This run uses the IHP SG13G2 PDK with a modified .lib file. The gates' delay, capacitance and power values were changed, so the results differ from those of the original IHP SG13G2. The other PDK files (.lef, .gds, wire RC) are unchanged.

<file path="src/rtl/fmul_72bit_norm.sv">
// Back end of the 72-bit float multiplier: normalize, round-nearest-even,
// special-value and range handling, pack as sign[71] exp[70:60] fract[59:0].
// Ports: iCLOCK/iRESET (async, high)/iRESET_SYNC; iDATA_REQ/oDATA_BUSY in;
// iDATA_SIGN/EXP/FRACT/EXCEPT_*; oDATA_VALID/iDATA_BUSY out; oDATA_DATA/FLAG_*.
module fmul_72bit_norm #(
  parameter int          P_BIAS       = 1023,
  parameter logic [59:0] P_QNAN_FRACT = 60'h800000000000000
) (
  input  logic         iCLOCK,
  input  logic         iRESET,
  input  logic         iRESET_SYNC,
  input  logic         iDATA_REQ,
  output logic         oDATA_BUSY,
  input  logic         iDATA_SIGN,
  input  logic [12:0]  iDATA_EXP,
  input  logic [119:0] iDATA_FRACT,
  input  logic         iDATA_EXCEPT_EXP_A0,
  input  logic         iDATA_EXCEPT_EXP_B0,
  input  logic         iDATA_EXCEPT_EXP_A1,
  input  logic         iDATA_EXCEPT_EXP_B1,
  input  logic         iDATA_EXCEPT_FRACT_A0,
  input  logic         iDATA_EXCEPT_FRACT_B0,
  output logic         oDATA_VALID,
  input  logic         iDATA_BUSY,
  output logic [71:0]  oDATA_DATA,
  output logic         oDATA_FLAG_INVALID,
  output logic         oDATA_FLAG_OVERFLOW,
  output logic         oDATA_FLAG_UNDERFLOW,
  output logic         oDATA_FLAG_INEXACT
);

  // Largest biased exponent value; reaching it means overflow to Inf.
  localparam logic [13:0] LP_EMAX = 14'(2 * P_BIAS + 1);

  logic        ld;
  assign ld         = ~iDATA_BUSY;
  assign oDATA_BUSY = iDATA_BUSY;

  // Stage 1: classify / normalize
  logic        nan_a, nan_b, inf_a, inf_b, zero_a, zero_b;
  logic        inf_zero, any_nan, any_inf, any_zero, n;
  logic        s1_special_d, s1_invalid_d, s1_guard_d, s1_sticky_d;
  logic [71:0] s1_spec_d;
  logic [59:0] s1_mant_d;
  logic [13:0] s1_e1_d;

  logic        s1_valid_q, s1_sign_q, s1_special_q, s1_invalid_q;
  logic        s1_guard_q, s1_sticky_q;
  logic [71:0] s1_spec_q;
  logic [59:0] s1_mant_q;
  logic [13:0] s1_e1_q;

  assign nan_a  = iDATA_EXCEPT_EXP_A1 & ~iDATA_EXCEPT_FRACT_A0;
  assign nan_b  = iDATA_EXCEPT_EXP_B1 & ~iDATA_EXCEPT_FRACT_B0;
  assign inf_a  = iDATA_EXCEPT_EXP_A1 & iDATA_EXCEPT_FRACT_A0;
  assign inf_b  = iDATA_EXCEPT_EXP_B1 & iDATA_EXCEPT_FRACT_B0;
  // Denormal operands are flushed to zero.
  assign zero_a = iDATA_EXCEPT_EXP_A0;
  assign zero_b = iDATA_EXCEPT_EXP_B0;

  assign inf_zero = (inf_a & zero_b) | (inf_b & zero_a);
  assign any_nan  = nan_a | nan_b;
  assign any_inf  = inf_a | inf_b;
  assign any_zero = zero_a | zero_b;
  assign n        = iDATA_FRACT[119];

  always_comb begin
    s1_special_d = any_nan | any_inf | any_zero;
    s1_invalid_d = inf_zero;
    s1_spec_d    = {iDATA_SIGN, 71'd0};
    if (any_nan | inf_zero)
      s1_spec_d = {1'b0, 11'h7FF, P_QNAN_FRACT};
    else if (any_inf)
      s1_spec_d = {iDATA_SIGN, 11'h7FF, 60'd0};
    if (n) begin
      s1_mant_d   = iDATA_FRACT[118:59];
      s1_guard_d  = iDATA_FRACT[58];
      s1_sticky_d = |iDATA_FRACT[57:0];
    end else begin
      s1_mant_d   = iDATA_FRACT[117:58];
      s1_guard_d  = iDATA_FRACT[57];
      s1_sticky_d = |iDATA_FRACT[56:0];
    end
    s1_e1_d = {iDATA_EXP[12], iDATA_EXP} + {13'd0, n};
  end

  // Stage 2: round / pack
  logic [60:0] sum;
  logic        inc, carry, ovf, unf;
  logic [59:0] mant2;
  logic [13:0] e2;
  logic [71:0] s2_data_d;
  logic        s2_inv_d, s2_ovf_d, s2_unf_d, s2_inx_d;

  logic        s2_valid_q;
  logic [71:0] s2_data_q;
  logic        s2_inv_q, s2_ovf_q, s2_unf_q, s2_inx_q;

  assign inc   = s1_guard_q & (s1_sticky_q | s1_mant_q[0]);
  assign sum   = {1'b0, s1_mant_q} + {60'd0, inc};
  assign carry = sum[60];
  assign mant2 = carry ? 60'd0 : sum[59:0];
  assign e2    = s1_e1_q + {13'd0, carry};
  assign ovf   = ~e2[13] & (e2 >= LP_EMAX);
  assign unf   = e2[13] | (e2 == 14'd0);

  always_comb begin
    s2_data_d = {s1_sign_q, e2[10:0], mant2};
    s2_inv_d  = 1'b0;
    s2_ovf_d  = 1'b0;
    s2_unf_d  = 1'b0;
    s2_inx_d  = s1_guard_q | s1_sticky_q;
    if (s1_special_q) begin
      s2_data_d = s1_spec_q;
      s2_inv_d  = s1_invalid_q;
      s2_inx_d  = 1'b0;
    end else if (ovf) begin
      s2_data_d = {s1_sign_q, 11'h7FF, 60'd0};
      s2_ovf_d  = 1'b1;
      s2_inx_d  = 1'b1;
    end else if (unf) begin
      // Normal-path mantissa always has its hidden one, so always inexact.
      s2_data_d = {s1_sign_q, 71'd0};
      s2_unf_d  = 1'b1;
      s2_inx_d  = 1'b1;
    end
  end

  always_ff @(posedge iCLOCK or posedge iRESET) begin
    if (iRESET) begin
      s1_valid_q   <= 1'b0;
      s1_sign_q    <= 1'b0;
      s1_special_q <= 1'b0;
      s1_invalid_q <= 1'b0;
      s1_guard_q   <= 1'b0;
      s1_sticky_q  <= 1'b0;
      s1_spec_q    <= '0;
      s1_mant_q    <= '0;
      s1_e1_q      <= '0;
      s2_valid_q   <= 1'b0;
      s2_data_q    <= '0;
      s2_inv_q     <= 1'b0;
      s2_ovf_q     <= 1'b0;
      s2_unf_q     <= 1'b0;
      s2_inx_q     <= 1'b0;
    end else if (iRESET_SYNC) begin
      s1_valid_q   <= 1'b0;
      s1_sign_q    <= 1'b0;
      s1_special_q <= 1'b0;
      s1_invalid_q <= 1'b0;
      s1_guard_q   <= 1'b0;
      s1_sticky_q  <= 1'b0;
      s1_spec_q    <= '0;
      s1_mant_q    <= '0;
      s1_e1_q      <= '0;
      s2_valid_q   <= 1'b0;
      s2_data_q    <= '0;
      s2_inv_q     <= 1'b0;
      s2_ovf_q     <= 1'b0;
      s2_unf_q     <= 1'b0;
      s2_inx_q     <= 1'b0;
    end else if (ld) begin
      s1_valid_q   <= iDATA_REQ;
      s1_sign_q    <= iDATA_SIGN;
      s1_special_q <= s1_special_d;
      s1_invalid_q <= s1_invalid_d;
      s1_guard_q   <= s1_guard_d;
      s1_sticky_q  <= s1_sticky_d;
      s1_spec_q    <= s1_spec_d;
      s1_mant_q    <= s1_mant_d;
      s1_e1_q      <= s1_e1_d;
      s2_valid_q   <= s1_valid_q;
      s2_data_q    <= s2_data_d;
      s2_inv_q     <= s2_inv_d;
      s2_ovf_q     <= s2_ovf_d;
      s2_unf_q     <= s2_unf_d;
      s2_inx_q     <= s2_inx_d;
    end
  end

  assign oDATA_VALID          = s2_valid_q;
  assign oDATA_DATA           = s2_data_q;
  assign oDATA_FLAG_INVALID   = s2_inv_q;
  assign oDATA_FLAG_OVERFLOW  = s2_ovf_q;
  assign oDATA_FLAG_UNDERFLOW = s2_unf_q;
  assign oDATA_FLAG_INEXACT   = s2_inx_q;

endmodule

</file>
<file path="config.mk">
export PLATFORM = ihp-sg13g2
export DESIGN_NAME = fmul_72bit_norm
export DESIGN_NICKNAME = d
export VERILOG_FILES = /design/src/rtl/fmul_72bit_norm.sv
export SDC_FILE = /design/constraint.sdc
export NUM_CORES = 1
export LEC_CHECK = 0
export ABC_AREA = 1
export ABC_CLOCK_PERIOD_IN_PS = 9000
export BUFFER_PORTS_ARGS = -buffer_cell sg13g2_buf_1
export CORE_AREA = 18 18 183 186
export CTS_CLUSTER_DIAMETER = 60
export DETAILED_ROUTE_END_ITERATION = 6
export DIE_AREA = 0 0 201 204
export LIB_FILES = /design/modified/sg13g2_stdcell_typ_1p20V_25C.lib
export MAX_ROUTING_LAYER = Metal4
export PLACE_DENSITY_LB_ADDON = 0.05
export SLEW_MARGIN = 20
export SYNTH_ARGS = -nofsm -noshare
export SYNTH_HDL_FRONTEND = slang
export SYNTH_SLANG_ARGS = --single-unit
</file>
<file path="constraint.sdc">
create_clock -name iCLOCK -period 9 [get_ports iCLOCK]
set_input_delay 1.8 -clock iCLOCK [delete_from_list [all_inputs] [get_ports iCLOCK]]
set_output_delay 1.8 -clock iCLOCK [all_outputs]
set_load 0.005 [all_outputs]
</file>
<file path="ihp-sg13g2_excerpts/config.mk">
# Some lines of ihp-sg13g2/config.mk
# A value set with ?= is a default, which the design's own settings replace.
export DONT_USE_CELLS += \
sg13g2_lgcp_1 \
sg13g2_sighold \
sg13g2_slgcp_1 \
sg13g2_dfrbp_2
export MIN_ROUTING_LAYER    ?= Metal2
export MAX_ROUTING_LAYER    ?= Metal5
</file>
<file path="ihp-sg13g2_excerpts/tech.lef">
# Some lines of ihp-sg13g2/lef/sg13g2_tech.lef
LAYER Metal1
  TYPE ROUTING ;
  DIRECTION HORIZONTAL ;
  PITCH 0.42 ;
  WIDTH 0.16 ;
END Metal1
LAYER Metal2
  TYPE ROUTING ;
  DIRECTION VERTICAL ;
  PITCH 0.48 ;
  WIDTH 0.20 ;
END Metal2
LAYER Metal3
  TYPE ROUTING ;
  DIRECTION HORIZONTAL ;
  PITCH 0.42 ;
  WIDTH 0.20 ;
END Metal3
LAYER Metal4
  TYPE ROUTING ;
  DIRECTION VERTICAL ;
  PITCH 0.48 ;
  WIDTH 0.20 ;
END Metal4
LAYER Metal5
  TYPE ROUTING ;
  DIRECTION HORIZONTAL ;
  PITCH 0.42 ;
  WIDTH 0.20 ;
END Metal5
# Some lines of ihp-sg13g2/lef/sg13g2_stdcell.lef
SITE CoreSite
  CLASS CORE ;
  SIZE 0.48 BY 3.78 ;
END CoreSite
</file>
<file path="ihp-sg13g2_excerpts/setRC.tcl">
# Some lines of ihp-sg13g2/setRC.tcl
# kohm/um and pF/um, for estimates until the routed wires are extracted.
set_layer_rc -layer Metal2 -resistance 2.53519E-03 -capacitance 1.69121E-04
set_layer_rc -layer Metal3 -resistance 1.54329E-03 -capacitance 1.82832E-04
set_layer_rc -layer Metal4 -resistance 6.31424E-04 -capacitance 1.66454E-04
set_layer_rc -layer Metal5 -resistance 6.84051E-04 -capacitance 8.57431E-05
set_wire_rc -signal -resistance 2.07259E-03 -capacitance 1.73072E-04
set_wire_rc -clock -resistance 2.48603E-03 -capacitance 1.44812E-04
</file>
<file path="ihp-sg13g2_excerpts/modified/cells.lib">
/* modified .lib (not the original values) */
/* Excerpt of the modified library that the flow read. It holds, for a selection of cell families,
   the type with the most total area after synthesis of run 1. Some cells of the worst setup path
   after synthesis of run 1 are included. Delay tables are given for some arcs of that path, cut to
   the rows and columns near its slews and loads. The other tables are samples, cut to their first
   index points. Other cells, attributes and tables are omitted. */
/* /design/modified/sg13g2_stdcell_typ_1p20V_25C.lib (modified) */
library (sg13g2_stdcell_typ_1p20V_25C) {
  delay_model : table_lookup;
  capacitive_load_unit (1,pf);
  leakage_power_unit : "1pW";
  time_unit : "1ns";
  voltage_unit : "1V";
  nom_voltage : 1.2;
  power_lut_template (POWER_7x7ds1) {
    variable_1 : input_transition_time;
    variable_2 : total_output_net_capacitance;
  }
  lu_table_template (TIMING_DELAY_7x7ds1) {
    variable_1 : input_net_transition;
    variable_2 : total_output_net_capacitance;
  }
  power_lut_template (passive_POWER_7x1ds1) {
    variable_1 : input_transition_time;
  }
  cell (sg13g2_a21oi_1) {
    area : 9.072;
    cell_leakage_power : 122.49;
    pin (Y) {
      direction : "output";
      function : "!((A1*A2)+B1)";
      timing () {
        related_pin : "A1";
        timing_sense : negative_unate;
        timing_type : combinational;
        cell_rise (TIMING_DELAY_7x7ds1) {
          index_1 ("0.0186, 0.0966");
          index_2 ("0.001, 0.0234");
          values ( \
            "0.0304916, 0.116157", \
            "0.0472211, 0.137255" \
          );
        }
      }
    }
    pin (A1) {
      direction : "input";
      capacitance : 0.00340573;
    }
    pin (A2) {
      direction : "input";
      capacitance : 0.00344592;
    }
    pin (B1) {
      direction : "input";
      capacitance : 0.00325247;
    }
  }
  cell (sg13g2_and3_1) {
    area : 12.7008;
    cell_leakage_power : 149.595;
    pin (X) {
      direction : "output";
      function : "(A*B*C)";
      timing () {
        related_pin : "A";
        timing_sense : positive_unate;
        timing_type : combinational;
        cell_rise (TIMING_DELAY_7x7ds1) {
          index_1 ("0.0186, 0.0966");
          index_2 ("0.001, 0.0234, 0.039");
          values ( \
            "0.0836074, 0.153922, 0.194808", \
            "0.113181, 0.183971, 0.225124" \
          );
        }
      }
    }
    pin (A) {
      direction : "input";
      capacitance : 0.00296679;
    }
    pin (B) {
      direction : "input";
      capacitance : 0.00294186;
    }
    pin (C) {
      direction : "input";
      capacitance : 0.0029513;
    }
  }
  cell (sg13g2_buf_1) {
    area : 7.2576;
    cell_leakage_power : 131.277;
    pin (X) {
      direction : "output";
      function : "A";
      timing () {
        related_pin : "A";
        timing_sense : positive_unate;
        timing_type : combinational;
        cell_fall (TIMING_DELAY_7x7ds1) {
          index_1 ("0.0186, 0.0966");
          index_2 ("0.001, 0.0234, 0.039");
          values ( \
            "0.0379428, 0.0776815, 0.102797", \
            "0.0615465, 0.102338, 0.127501" \
          );
        }
      }
    }
    pin (A) {
      direction : "input";
      capacitance : 0.00310084;
    }
  }
  cell (sg13g2_dfrbpq_1) {
    area : 48.9888;
    cell_leakage_power : 377.782;
    pin (Q) {
      direction : "output";
      function : "IQ";
      timing () {
        related_pin : "CLK";
        timing_sense : non_unate;
        timing_type : rising_edge;
        cell_rise (TIMING_DELAY_7x7ds1) {
          index_1 ("0.0186, 0.0966");
          index_2 ("0.001, 0.0234");
          values ( \
            "0.137555, 0.194969", \
            "0.170617, 0.228538" \
          );
        }
      }
    }
    pin (CLK) {
      direction : "input";
      capacitance : 0.00276968;
      internal_power () {
        rise_power (passive_POWER_7x1ds1) {
          index_1 ("0.0186, 0.0966");
          values ( \
            "0.00938978, 0.00906142" \
          );
        }
      }
    }
    pin (D) {
      direction : "input";
      capacitance : 0.00141962;
    }
    pin (RESET_B) {
      direction : "input";
      capacitance : 0.00508666;
    }
    ff (IQ,IQN) {
      clear : "RESET_B'";
      clocked_on : "CLK";
      next_state : "D";
    }
  }
  cell (sg13g2_inv_1) {
    area : 5.4432;
    cell_leakage_power : 68.6735;
    pin (Y) {
      direction : "output";
      function : "!(A)";
      timing () {
        related_pin : "A";
        timing_sense : negative_unate;
        timing_type : combinational;
        cell_rise (TIMING_DELAY_7x7ds1) {
          index_1 ("0.0186, 0.0966, 0.174");
          index_2 ("0.001, 0.0234");
          values ( \
            "0.0199478, 0.08235", \
            "0.0386384, 0.123558", \
            "0.0479755, 0.156199" \
          );
        }
      }
    }
    pin (A) {
      direction : "input";
      capacitance : 0.00407178;
    }
  }
  cell (sg13g2_nand2_1) {
    area : 7.2576;
    cell_leakage_power : 48.7474;
    pin (Y) {
      direction : "output";
      function : "!(A*B)";
      timing () {
        related_pin : "A";
        timing_sense : negative_unate;
        timing_type : combinational;
        cell_rise (TIMING_DELAY_7x7ds1) {
          index_1 ("0.0186, 0.0966");
          index_2 ("0.001, 0.0234, 0.039");
          values ( \
            "0.0184016, 0.0703568, 0.105378", \
            "0.0354015, 0.104906, 0.141176" \
          );
        }
      }
      internal_power () {
        related_pin : "B";
        rise_power (POWER_7x7ds1) {
          index_1 ("0.0186, 0.0966, 0.174");
          index_2 ("0.001, 0.0234");
          values ( \
            "0.00130434, 0.001403", \
            "0.00120234, 0.00131197", \
            "0.00128013, 0.00127074" \
          );
        }
      }
    }
    pin (A) {
      direction : "input";
      capacitance : 0.0041846;
    }
    pin (B) {
      direction : "input";
      capacitance : 0.00431827;
    }
  }
  cell (sg13g2_nor2_1) {
    area : 7.2576;
    cell_leakage_power : 77.9481;
    pin (Y) {
      direction : "output";
      function : "!(A+B)";
      timing () {
        related_pin : "A";
        timing_sense : negative_unate;
        timing_type : combinational;
        cell_rise (TIMING_DELAY_7x7ds1) {
          index_1 ("0.0186, 0.0966");
          index_2 ("0.001, 0.0234, 0.039");
          values ( \
            "0.0356557, 0.146979, 0.223292", \
            "0.055769, 0.173434, 0.250003" \
          );
        }
      }
    }
    pin (A) {
      direction : "input";
      capacitance : 0.00416573;
    }
    pin (B) {
      direction : "input";
      capacitance : 0.00399911;
    }
  }
  cell (sg13g2_o21ai_1) {
    area : 9.072;
    cell_leakage_power : 86.1152;
    pin (Y) {
      direction : "output";
      function : "!((A1+A2)*B1)";
      timing () {
        related_pin : "A1";
        timing_sense : negative_unate;
        timing_type : combinational;
        cell_rise (TIMING_DELAY_7x7ds1) {
          index_1 ("0.0186, 0.0966, 0.174");
          index_2 ("0.001, 0.0234");
          values ( \
            "0.0561469, 0.187847", \
            "0.0800926, 0.215067", \
            "0.0956626, 0.238363" \
          );
        }
      }
      internal_power () {
        related_pin : "B1";
        rise_power (POWER_7x7ds1) {
          index_1 ("0.0186, 0.0966");
          index_2 ("0.001, 0.0234, 0.039");
          values ( \
            "0.00176066, 0.00229458, 0.00228666", \
            "0.00160122, 0.0020492, 0.00208971" \
          );
        }
      }
    }
    pin (A1) {
      direction : "input";
      capacitance : 0.00370871;
    }
    pin (A2) {
      direction : "input";
      capacitance : 0.00367466;
    }
    pin (B1) {
      direction : "input";
      capacitance : 0.00353059;
    }
  }
  cell (sg13g2_or2_1) {
    area : 9.072;
    cell_leakage_power : 118.342;
    pin (X) {
      direction : "output";
      function : "(A+B)";
      timing () {
        related_pin : "A";
        timing_sense : positive_unate;
        timing_type : combinational;
        cell_rise (TIMING_DELAY_7x7ds1) {
          index_1 ("0.0186, 0.0966");
          index_2 ("0.001, 0.0234");
          values ( \
            "0.040584, 0.0880855", \
            "0.0673419, 0.11522" \
          );
        }
      }
    }
    pin (A) {
      direction : "input";
      capacitance : 0.00246875;
    }
    pin (B) {
      direction : "input";
      capacitance : 0.00229712;
    }
  }
  cell (sg13g2_xnor2_1) {
    area : 14.5152;
    cell_leakage_power : 148.023;
    pin (Y) {
      direction : "output";
      function : "!(A^B)";
      timing () {
        related_pin : "A";
        timing_sense : non_unate;
        timing_type : combinational;
        cell_rise (TIMING_DELAY_7x7ds1) {
          index_1 ("0.0186, 0.0966");
          index_2 ("0.001, 0.0234, 0.039");
          values ( \
            "0.0478686, 0.164045, 0.243185", \
            "0.0721053, 0.192353, 0.271814" \
          );
        }
      }
    }
    pin (A) {
      direction : "input";
      capacitance : 0.00640884;
    }
    pin (B) {
      direction : "input";
      capacitance : 0.00580067;
    }
  }
}
</file>
# results with the modified .lib
Use of the excerpt's cells after synthesis of run 1
- instances and area (cell ; number ; area (µm²)):
    dfrbpq_1 ; 160 ; 7838.2
    o21ai_1 ; 240 ; 2177.3
    nand2_1 ; 200 ; 1451.5
    nor2_1 ; 124 ; 899.9
    inv_1 ; 149 ; 811.0
    a21oi_1 ; 58 ; 526.2
    buf_1 ; 50 ; 362.9
    xnor2_1 ; 5 ; 72.6
    or2_1 ; 2 ; 18.1
    and3_1 ; 1 ; 12.7
    other types (15) ; 163 ; 1672.7
    total ; 1152 ; 15843.2

Cell delays on the worst setup path before layout of run 1
No wires, ideal clock.
- kind: input -> output
- arrival at the input port: 1.8000 ns
- arcs (cell ; timing arc ; edges ; slew at the input (ns) ; output load (pF) ; arc delay (ns) ; arrival at the output (ns)):
    buf_1 ; A->X ; fall->fall ; 0.0000 ; 0.0050 ; 0.0394 ; 1.8394
- arrival time: 1.8394 ns
- data required time: 7.2000 ns
- setup slack: 5.3606 ns

# results with the modified .lib
==> results of run 1 <==
==> final cells by class <==
type,instances,share of cell area (%)
Sequential cell,160,40.7
Multi-Input combinational cell,787,35.1
Timing Repair Buffer,323,12.2
Clock buffer,49,7.81
Inverter,149,4.21
==> stage by stage <==
step | setup WS (ps) | power [uW] | hold WS [ps] | cells | util, %
floorplan | 4430 | 968 | 235 | 1152 | -
global placement | 5200 | 1020 | 237 | 1419 | 64.8
detailed placement | 5070 | 1020 | 240 | 1419 | 64.8
CTS | 5050 | 1700 | 250 | 1468 | 70.3
global route | 4550 | 1760 | 256 | 1468 | 70.3
finish | 5020 | 1700 | 247 | 1468 | 70.3
==> worst min path at each step <==
stage | from | endpoint | slack [ps] | cells after the start
3_5_place_dp | oDATA_FLAG_OVERFLOW | oDATA_FLAG_OVERFLOW | 240 | 2
6_report | oDATA_DATA[23] | oDATA_DATA[23] | 250 | 2
3_3_place_gp | oDATA_FLAG_OVERFLOW | oDATA_FLAG_OVERFLOW | 240 | 2
4_1_cts | oDATA_DATA[0] | oDATA_DATA[0] | 250 | 2
2_1_floorplan | s1_spec_q[59] | s1_spec_q[59] | 230 | 2
5_1_grt | s1_mant_q[2] | s1_mant_q[2] | 260 | 2
==> synthesized netlist by cell type (all sizes together) <==
master | instances | share of area (%)
nand3 | 54 | 3.1
nor4 | 18 | 1.2
nor2 | 124 | 5.7
and3 | 1 | 0.080
buf | 56 | 2.7
a221oi | 1 | 0.092
xnor2 | 5 | 0.46
a21o | 4 | 0.32
inv | 149 | 5.1
nor3 | 31 | 2.1
a22oi | 4 | 0.27
nor2b | 7 | 0.40
nand4 | 22 | 1.5
nand3b | 3 | 0.24
or2 | 2 | 0.11
o21ai | 240 | 14
a21oi | 59 | 3.4
dfrbpq | 160 | 49
nand2 | 202 | 9.3
nand2b | 10 | 0.57
==> layout by cell type (no fill, tap or decap) <==
| cell type | Yosys | layout |
|---|---|---|
| a21o_1 | 4 | 4 |
| a21oi_1 | 58 | 58 |
| nor4_1 | 18 | 18 |
| nor2_1 | 124 | 124 |
| inv_1 | 149 | 149 |
| and3_1 | 1 | 1 |
| buf_8 | 0 | 33 |
| xnor2_1 | 5 | 5 |
| o21ai_1 | 240 | 240 |
| a221oi_1 | 1 | 1 |
| nand3_1 | 54 | 54 |
| nand4_1 | 22 | 22 |
| dfrbpq_1 | 160 | 160 |
| or2_1 | 2 | 2 |
| nand2b_1 | 10 | 10 |
| nand3b_1 | 3 | 3 |
| a22oi_1 | 4 | 4 |
| buf_1 | 50 | 323 |
| nor2b_1 | 7 | 7 |
| buf_16 | 0 | 16 |
| nand2_2 | 2 | 2 |
| nor3_2 | 8 | 8 |
| nand2_1 | 200 | 200 |
| nor3_1 | 23 | 23 |
| a21oi_2 | 1 | 1 |
==> report_power, final <==
group | total (uW) | switching (uW) | internal, uW
clock network | 685 | 263 | 421
registers | 884 | 21.6 | 862
logic | 130 | 92.5 | 37.4
==> state kept, by name, indices dropped and copies added, names as in the netlist <==
register / cells
oDATA_FLAG_INEXACT: 1
oDATA_DATA: 72
s1_sticky_q: 1
s1_valid_q: 1
s1_guard_q: 1
s1_special_q: 1
oDATA_FLAG_INVALID: 1
oDATA_FLAG_OVERFLOW: 1
oDATA_VALID: 1
s1_mant_q: 60
s1_e1_q: 14
s1_spec_q: 3
s1_invalid_q: 1
s1_sign_q: 1
oDATA_FLAG_UNDERFLOW: 1
==> metal layers <==
| layer | up-vias | global-route usage [%] | wire length [um] |
|---|---|---|---|
| Metal1 | 4576 | - | - |
| Metal3 | 124 | 18.9 | 16200 |
| Metal2 | 3715 | 25.0 | 16700 |
| Metal4 | 0 | 0.169 | 818 |
| Metal5 | - | - | 0 |
==> cell families (layout without fill, tap and decap cells) <==
kind of cell,count (synthesis),count (layout),synth area share [%]
AO/OA/AOI/OAI,308,308,17.8
XOR/XNOR,5,5,0.458
buffers and inverters,205,521,7.86
flip-flops,160,160,49.5
AND/OR/NAND/NOR,474,474,24.4
==> critical path, cell delays in order (launching register included) <==
cell and delay, ps:
dfrbpq_1 200, nand3_1 160, nor3_2 160, nand4_1 250, nor3_2 160, nand4_1 210
nor3_2 220, nand4_1 230, nor3_2 140, nand4_1 210, nor3_2 170, nand4_1 250
nor3_2 150, nand4_1 250, nor2_1 130, nand2_1 70, a21oi_2 80, nand2_2 60
a21oi_1 120, nand2_2 150, buf_1 130, buf_1 120, buf_1 130, o21ai_1 100
==> run_results.csv, run 1 <==
group,metric,value,unit
setup_path,r2r-start,"s1_guard_q",
clocking,htreeDepth,5,
route,vias,8415,
timing,grt_setup_unrepaired,"no",
placed_design,gp_congestion,0.799,
grt,grt_pass1_vias,8615,
setup_path,reg2reg_depth,23,
final_layout,diodes,0,
placed_design,place_area,17800,um^2
setup_path,cp-startpoint,"s1_guard_q",
setup_path,rrSetupSlack,5020,ps
die,io_pins,223,
timing,min_period,3980,ps
timing,relSlewSlack,82.3,%
setup_path,end_kind,"flop",
grt,grt_max_degree,17,
die,tap_cells,0,
final_layout,multi_input_area,6760,um^2
placed_design,hpwl,27700,um
synthesis,synthesis.area,15800,um^2
route,wl_per_cell,22.9,um
clocking,cts.repair.resized,0,
final_layout,seq_area,7840,um^2
route,drtIter0Drc,437,
route,viasPerCell,5.73,
timing,setup_viol,0,
die,die_h,204,um
grt,grt_pass1_wl,52900,um
timing,worst_pin_slew,445,ps
timing,finalCritPeriodShare,44.3,%
synthesis,synth-seq-cells,160,
grt,grt-ovfl-total,0,
timing,finalHoldViolCount,0,
route,first_pass_iters,5,
die,dieArea,41000,um^2
synthesis,ys_types,25,
clocking,numCtsBuffers,49,
route,wl,33700,um
synthesis,syn_nets,1297,
final_layout,fin_area,19300,um^2
final_layout,fillers,1404,
clocking,cts.reportedPaths.clkPinSlew,20,ps
timing,final-max-slew-violation-count,0,
final_layout,syn2layout_area_growth,21.6,%
setup_path,crit_path_end,"oDATA_DATA[34]",
final_layout,drive_gt1_share,4.09,%
clocking,hold_buffers,0,
setup_path,start_kind,"flop",
die,die_w,201,um
run,cap_violations,0,
clocking,clock-sinks,160,
power,p_leak,0.545,uW
setup_path,critical_path_class,"reg -> reg",
route,drt_drc_violations_left,0,
timing,drv_fanout,1,
timing,fin_worst_skew,15.4,ps
status,violations,"fanout limit",
final_layout,nets,1615,
timing,fin_tns_setup,0,ps
timing,fmax,251,MHz
grt,track_usage,15.0,%
clocking,cts_root_buffer,"buf_8",
power,pwr_density_cell,88.2,nW/um^2
power,max-vdd-ir-drop,2.60,mV
clocking,cts_tree,"built",
clocking,cts_setup_buffers,0,
clocking,cts_buffer_depth,3,
synthesis,ys_seq_area_share,49.5,%
clocking,worstSkewPairLatency,300,ps
setup_path,critPathArrivalTime,4150,ps
die,core_area,27400,um^2
die,start_util,57.9,%
synthesis,avgSynthCellArea,13.8,um^2
grt,antenna_found_initial,0,
hold_path,min_path_type,"reg -> reg",
status,outcome,"finished, violations left",
setup_path,required,9170,ps
setup_path,path_max_fanout,8,
setup_path,r2r-end,"oDATA_DATA[34]",
synthesis,syn_inst,1152,
die,placementRows,44,
route,ant_nets,0,
placed_design,port_buffers,222,
synthesis,yosys_warnings,1,
(Power assumes the default switching activity.)
==> run 2: changes to the inputs <==
Settings changed: ABC_CLOCK_PERIOD_IN_PS 9000 to 3500, CORE_AREA 18 18 183 186 to 18 18 198 201, DIE_AREA 0 0 201 204 to 0 0 216 219.
Clock period 9 ns to 3.5 ns, I/O delays scaled along.
# results with the modified .lib
==> run_results.csv, run 2 (synthesis results as in run 1) <==
group,metric,value,unit
status,outcome,"finished, violations left",
status,violations,"fanout limit",
timing,min_period,3310,ps
grt,grt_pass1_wl,56800,um
setup_path,required,3680,ps
clocking,worstSkewPairLatency,290,ps
placed_design,port_buffers,222,
clocking,clock-sinks,160,
die,die_h,219,um
timing,fmax,302,MHz
setup_path,slowest_stage,"nand4_1",
final_layout,stdcell_count,1489,
clocking,cts_buffer_depth,3,
final_layout,nets,1636,
die,io_pins,223,
grt,grt_max_degree,17,
setup_path,cp_num_buf_inv,6,
route,vias,8596,
route,viasPerCell,5.77,
timing,worst_pin_slew,300,ps
timing,relSlewSlack,88.0,%
timing,finalCritPeriodShare,94.5,%
die,tap_cells,0,
die,core_area,32600,um^2
die,start_util,48.6,%
timing,final-max-slew-violation-count,0,
final_layout,fin_util,59.7,%
grt,track_usage,14.2,%
final_layout,drive_gt1_share,4.63,%
final_layout,largest_reg_flops,72,
power,pwr_density_cell,225,nW/um^2
hold_path,min_path_type,"reg -> reg",
route,ant_nets,0,
final_layout,final_common_cell,"buf_1",
placed_design,hpwl,29800,um
timing,finalHoldViolCount,0,
die,die_w,216,um
timing,fin_worst_skew,7.50,ps
clocking,hold_buffers,0,
die,placementRows,48,
grt,antenna_found_initial,0,
power,total_power,4380,uW
setup_path,cp_top_family,"simple AND/OR/NAND/NOR gates",
setup_path,path_max_fanout,8,
timing,drv_fanout,1,
clocking,cts_root_buffer,"buf_8",
route,drt_drc_violations_left,0,
timing,setup_viol,0,
placed_design,place_inst,1427,
die,dieArea,47300,um^2
clocking,numCtsBuffers,49,
route,wl_per_cell,24.4,um
route,wl,36300,um
run,cap_violations,0,
final_layout,diodes,0,
setup_path,critPathArrivalTime,3480,ps
final_layout,fin_area,19400,um^2
route,first_pass_iters,5,
power,max-vdd-ir-drop,10.5,mV
setup_path,start_kind,"flop",
grt,grt_pass1_vias,8994,
grt,grt-ovfl-total,0,
clocking,cts.reportedPaths.clkPinSlew,20,ps
setup_path,end_kind,"flop",
final_layout,final_cell_mix,"337 x buf_1, 240 x o21ai_1, 200 x nand2_1, 160 x dfrbpq_1, 149 x inv_1",
route,drtIter0Drc,423,
setup_path,slowest_delay,240,ps
placed_design,gp_congestion,0.741,
clocking,cts_tree,"built",
power,p_leak,0.826,uW
clocking,htreeDepth,5,
final_layout,syn2layout_area_growth,22.7,%
setup_path,critical_path_class,"reg -> reg",
placed_design,place_area,17800,um^2
[run 2: cell count changes in the layout (fill, tap and decap cells not counted), sizes merged]
cell / delta
buf: +21
[run 2: where the power goes]
part,internal (uW),switching [uW]
sequential,2220,57.8
clock,1080,684
combinational,97.0,243
total,3400,985
[run 2: final timing paths]
kind	endpoint	startpoint	depth (start not counted)	slack, ps
max	oDATA_DATA[38]	s1_guard_q	26	190
min	oDATA_FLAG_OVERFLOW	oDATA_FLAG_OVERFLOW	2	240
max reg2reg	oDATA_DATA[38]	s1_guard_q	26	190
min reg2reg	oDATA_FLAG_OVERFLOW	oDATA_FLAG_OVERFLOW	2	240
max in group asynchronous	oDATA_DATA[65]	iRESET	6	2080
min in group asynchronous	s1_mant_q[20]	iRESET	2	780
[run 2: per-layer routing]
metal	part of all wire, %	up-vias	wire length [um]	GRT usage [%]
Metal5	0	-	0	-
Metal2	51	3861	18300	24.0
Metal4	1.6	0	568	0
Metal1	-	4603	-	-
Metal3	48	132	17400	17.5
[run 2: worst reg2reg max path, stage by stage, from the launching register on]
cell and delay (ps):
dfrbpq_1 200, nand3_1 160, nor3_2 130, nand4_1 110, buf_2 80, nor3_2 100
nand4_1 170, nor3_2 140, nand4_1 120, buf_2 90, nor3_2 100, nand4_1 120
buf_2 80, nor3_2 130, nand4_1 240, nor3_2 160, nand4_1 130, buf_2 90
nor2_1 80, nand2_1 70, a21oi_2 80, nand2_2 70, a21oi_1 110, nand2_2 110
buf_1 130, buf_1 120, o21ai_1 90
[run 2: repair_timing]
item	4_1_cts	5_1_grt
endpoints found under the hold margin	0	0
setup buffers	0	13
setup endpoints to repair	0	72
gates resized for setup	0	2
[run 2: cell type report]
class | count | area [um^2]
multi-input cells | 787 | 6770
flip-flops and latches | 160 | 7840
inverters | 149 | 811
clock buffers | 49 | 1500
repair buffers | 344 | 2510
fillers | 1843 | 13100
[run 2: metrics by stage]
stage               setup WS [ps]  setup TNS, ps  hold WS, ps
floorplan                    28.2              0          235
global placement              150              0          244
detailed placement           13.4              0          244
CTS                          8.13              0          249
global route                -42.1           -406          255
finish                        193              0          244
==> run 3: changes to the inputs <==
Settings changed: ABC_AREA 1 to not set, CORE_AREA 18 18 198 201 to 18 18 200 203, DIE_AREA 0 0 216 219 to 0 0 218 221.
# results with the modified .lib
==> run_results.csv, run 3 <==
group,metric,value,unit
status,outcome,"finished, violations left",
status,violations,"fanout limit",
synthesis,syn_inst,1076,
setup_path,required,3680,ps
clocking,numCtsBuffers,49,
final_layout,seq_area,7840,um^2
die,placementRows,48,
synthesis,netlist.area_leader.share,48.3,%
timing,final-max-slew-violation-count,0,
die,io_pins,223,
timing,relSlewSlack,82.1,%
final_layout,nets,1529,
grt,grt_pass1_vias,8325,
final_layout,fin_area,19500,um^2
grt,grt_max_degree,17,
synthesis,synth_commonest_cells,"164 x nand2_1, 160 x dfrbpq_1, 146 x a21oi_1, 111 x nor2_1, 73 x nand2b_1",
placed_design,hpwl,28700,um
final_layout,fillers,1827,
final_layout,largest_reg_flops,72,
route,drt_drc_violations_left,0,
power,p_leak,0.850,uW
final_layout,multi_input_area,7620,um^2
clocking,cts.reportedPaths.clkPinSlew,20,ps
timing,min_period,2290,ps
die,dieArea,48200,um^2
final_layout,syn2layout_area_growth,20.3,%
timing,grt_setup_unrepaired,"no",
final_layout,final_cell_mix,"333 x buf_1, 164 x nand2_1, 160 x dfrbpq_1, 146 x a21oi_1, 111 x nor2_1",
timing,fin_tns_setup,0,ps
timing,fin_worst_skew,4.96,ps
synthesis,synth_flop_cell,"dfrbpq_1",
route,ant_nets,0,
hold_path,min_path_type,"reg -> reg",
grt,track_usage,13.5,%
route,wl,35600,um
die,core_area,32900,um^2
setup_path,crit_top_cell,"buf_1",
route,wl_metal2,19900,um
clocking,cts.repair.resized,0,
setup_path,critical_path_class,"reg -> reg",
route,drtIter0Drc,436,
synthesis,yosys_warnings,1,
setup_path,end_kind,"flop",
placed_design,port_buffers,222,
grt,top_usage_layer,"Metal2",
route,viasPerCell,5.91,
synthesis,yosys.area.top_type,"dfrbpq_1",
timing,finalHoldViolCount,0,
setup_path,slowest_delay,380,ps
synthesis,syn_nets,1221,
route,first_pass_iters,5,
die,tap_cells,0,
synthesis,synthesis.area,16200,um^2
grt,grt_use_metal2,24.9,%
grt,grt-ovfl-total,0,
setup_path,critPathArrivalTime,2470,ps
clocking,cts_setup_buffers,0,
clocking,hold_buffers,0,
synthesis,yosysMostFrequentCell,"nand2_1",
setup_path,slowest_stage,"nand3_1",
synthesis,synth-seq-cells,160,
placed_design,place_area,18000,um^2
timing,worst_pin_slew,448,ps
placed_design,gp_congestion,0.645,
timing,fmax,437,MHz
timing,setup_viol,0,
synthesis,ys_seq_area_share,48.3,%
clocking,clock-sinks,160,
run,cap_violations,0,
synthesis,ys_types,29,
synthesis,ys_top_cells_by_area,"dfrbpq_1 48%, a21oi_1 8.2%, nand2_1 7.3%",
timing,drv_fanout,1,
synthesis,avgSynthCellArea,15.1,um^2
route,wl_metal4,584,um
setup_path,path_max_fanout,8,
die,start_util,49.3,%
power,pwr_density_cell,224,nW/um^2
die,die_h,221,um
grt,grt_pass1_wl,54400,um
die,die_w,218,um
grt,antenna_found_initial,0,
clocking,cts_buffer_depth,3,
setup_path,crit_chain,"and4_1 > and4_1 > nand3_1 > nor4_2 > mux2_2 > nand3_1 > buf_1 > buf_1 > buf_1 > o21ai_1",
grt,use_metal4,0,%
clocking,cts_root_buffer,"buf_8",
route,vias,8171,
final_layout,final_common_cell,"buf_1",
clocking,cts_tree,"built",
setup_path,start_kind,"flop",
route,wl_per_cell,25.7,um
final_layout,diodes,0,
grt,use_metal3,15.1,%
timing,finalCritPeriodShare,65.3,%
route,wl_metal3,15100,um
clocking,htreeDepth,5,
final_layout,drive_gt1_share,3.84,%
clocking,worstSkewPairLatency,290,ps
power,max-vdd-ir-drop,3.70,mV
run 3: layout make-up:
| type | count | share of cell area [%] |
|---|---|---|
| Clock buffer | 49 | 7.71 |
| Inverter | 22 | 0.614 |
| Multi-Input combinational cell | 817 | 39.1 |
| Sequential cell | 160 | 40.2 |
| Timing Repair Buffer | 334 | 12.4 |
run 3: report_power, final:
part | internal [uW] | total [uW] | switching [uW]
clock | 1080 | 1780 | 696
sequential | 2200 | 2270 | 66.2
combinational | 107 | 325 | 218
total | 3390 | 4370 | 980
run 3: final timing paths:
check                                     from             end  slack (ps)  cells after the start
min in group asynchronous               iRESET  oDATA_DATA[31]         690                      2
worst min register to register  oDATA_DATA[30]  oDATA_DATA[30]         240                      2
worst max-delay path                s1_guard_q  oDATA_DATA[14]        1210                     10
worst min-delay path            oDATA_DATA[30]  oDATA_DATA[30]         240                      2
max in group asynchronous               iRESET      s1_e1_q[9]        2090                      6
worst max register to register      s1_guard_q  oDATA_DATA[14]        1210                     10
run 3: critical path: cells and delay by family, from the launching register on:
kind | cells | cell delay (ps)
AND/OR/NAND/NOR | 5 | 1300
buffers and inverters | 3 | 360
flip-flops | 1 | 240
multiplexers | 1 | 180
AO/OA/AOI/OAI | 1 | 90
run 3: cell families (layout without fill, tap and decap cells):
logic type      after synthesis  count (layout)  share of synthesized area [%]
buf+inv                      99             405                           4.68
mux                           1               1                          0.123
flops                       160             160                           48.3
simple gates                506             506                           26.4
compound gates              230             230                           13.4
xor+xnor                     80              80                           7.16
run 3: layer usage:
metal   vias up  part of all wire [%]
Metal1     4392                     -
Metal2     3651                    56
Metal3      128                    43
Metal4        0                   1.6
Metal5        -                     0
run 3: per-stage QoR:
step                      hold WS (ps)  power (uW)  utilization, %  std cells  setup WS, ps
after floorplan                    235        2480               -       1076          28.2
after CTS                          234        4390            59.3       1382          1140
after global placement             239        2600            54.7       1333          1220
after global routing               250        4520            59.3       1382           943
final                              243        4370            59.3       1382          1210
after detailed placement           240        2600            54.7       1333          1140
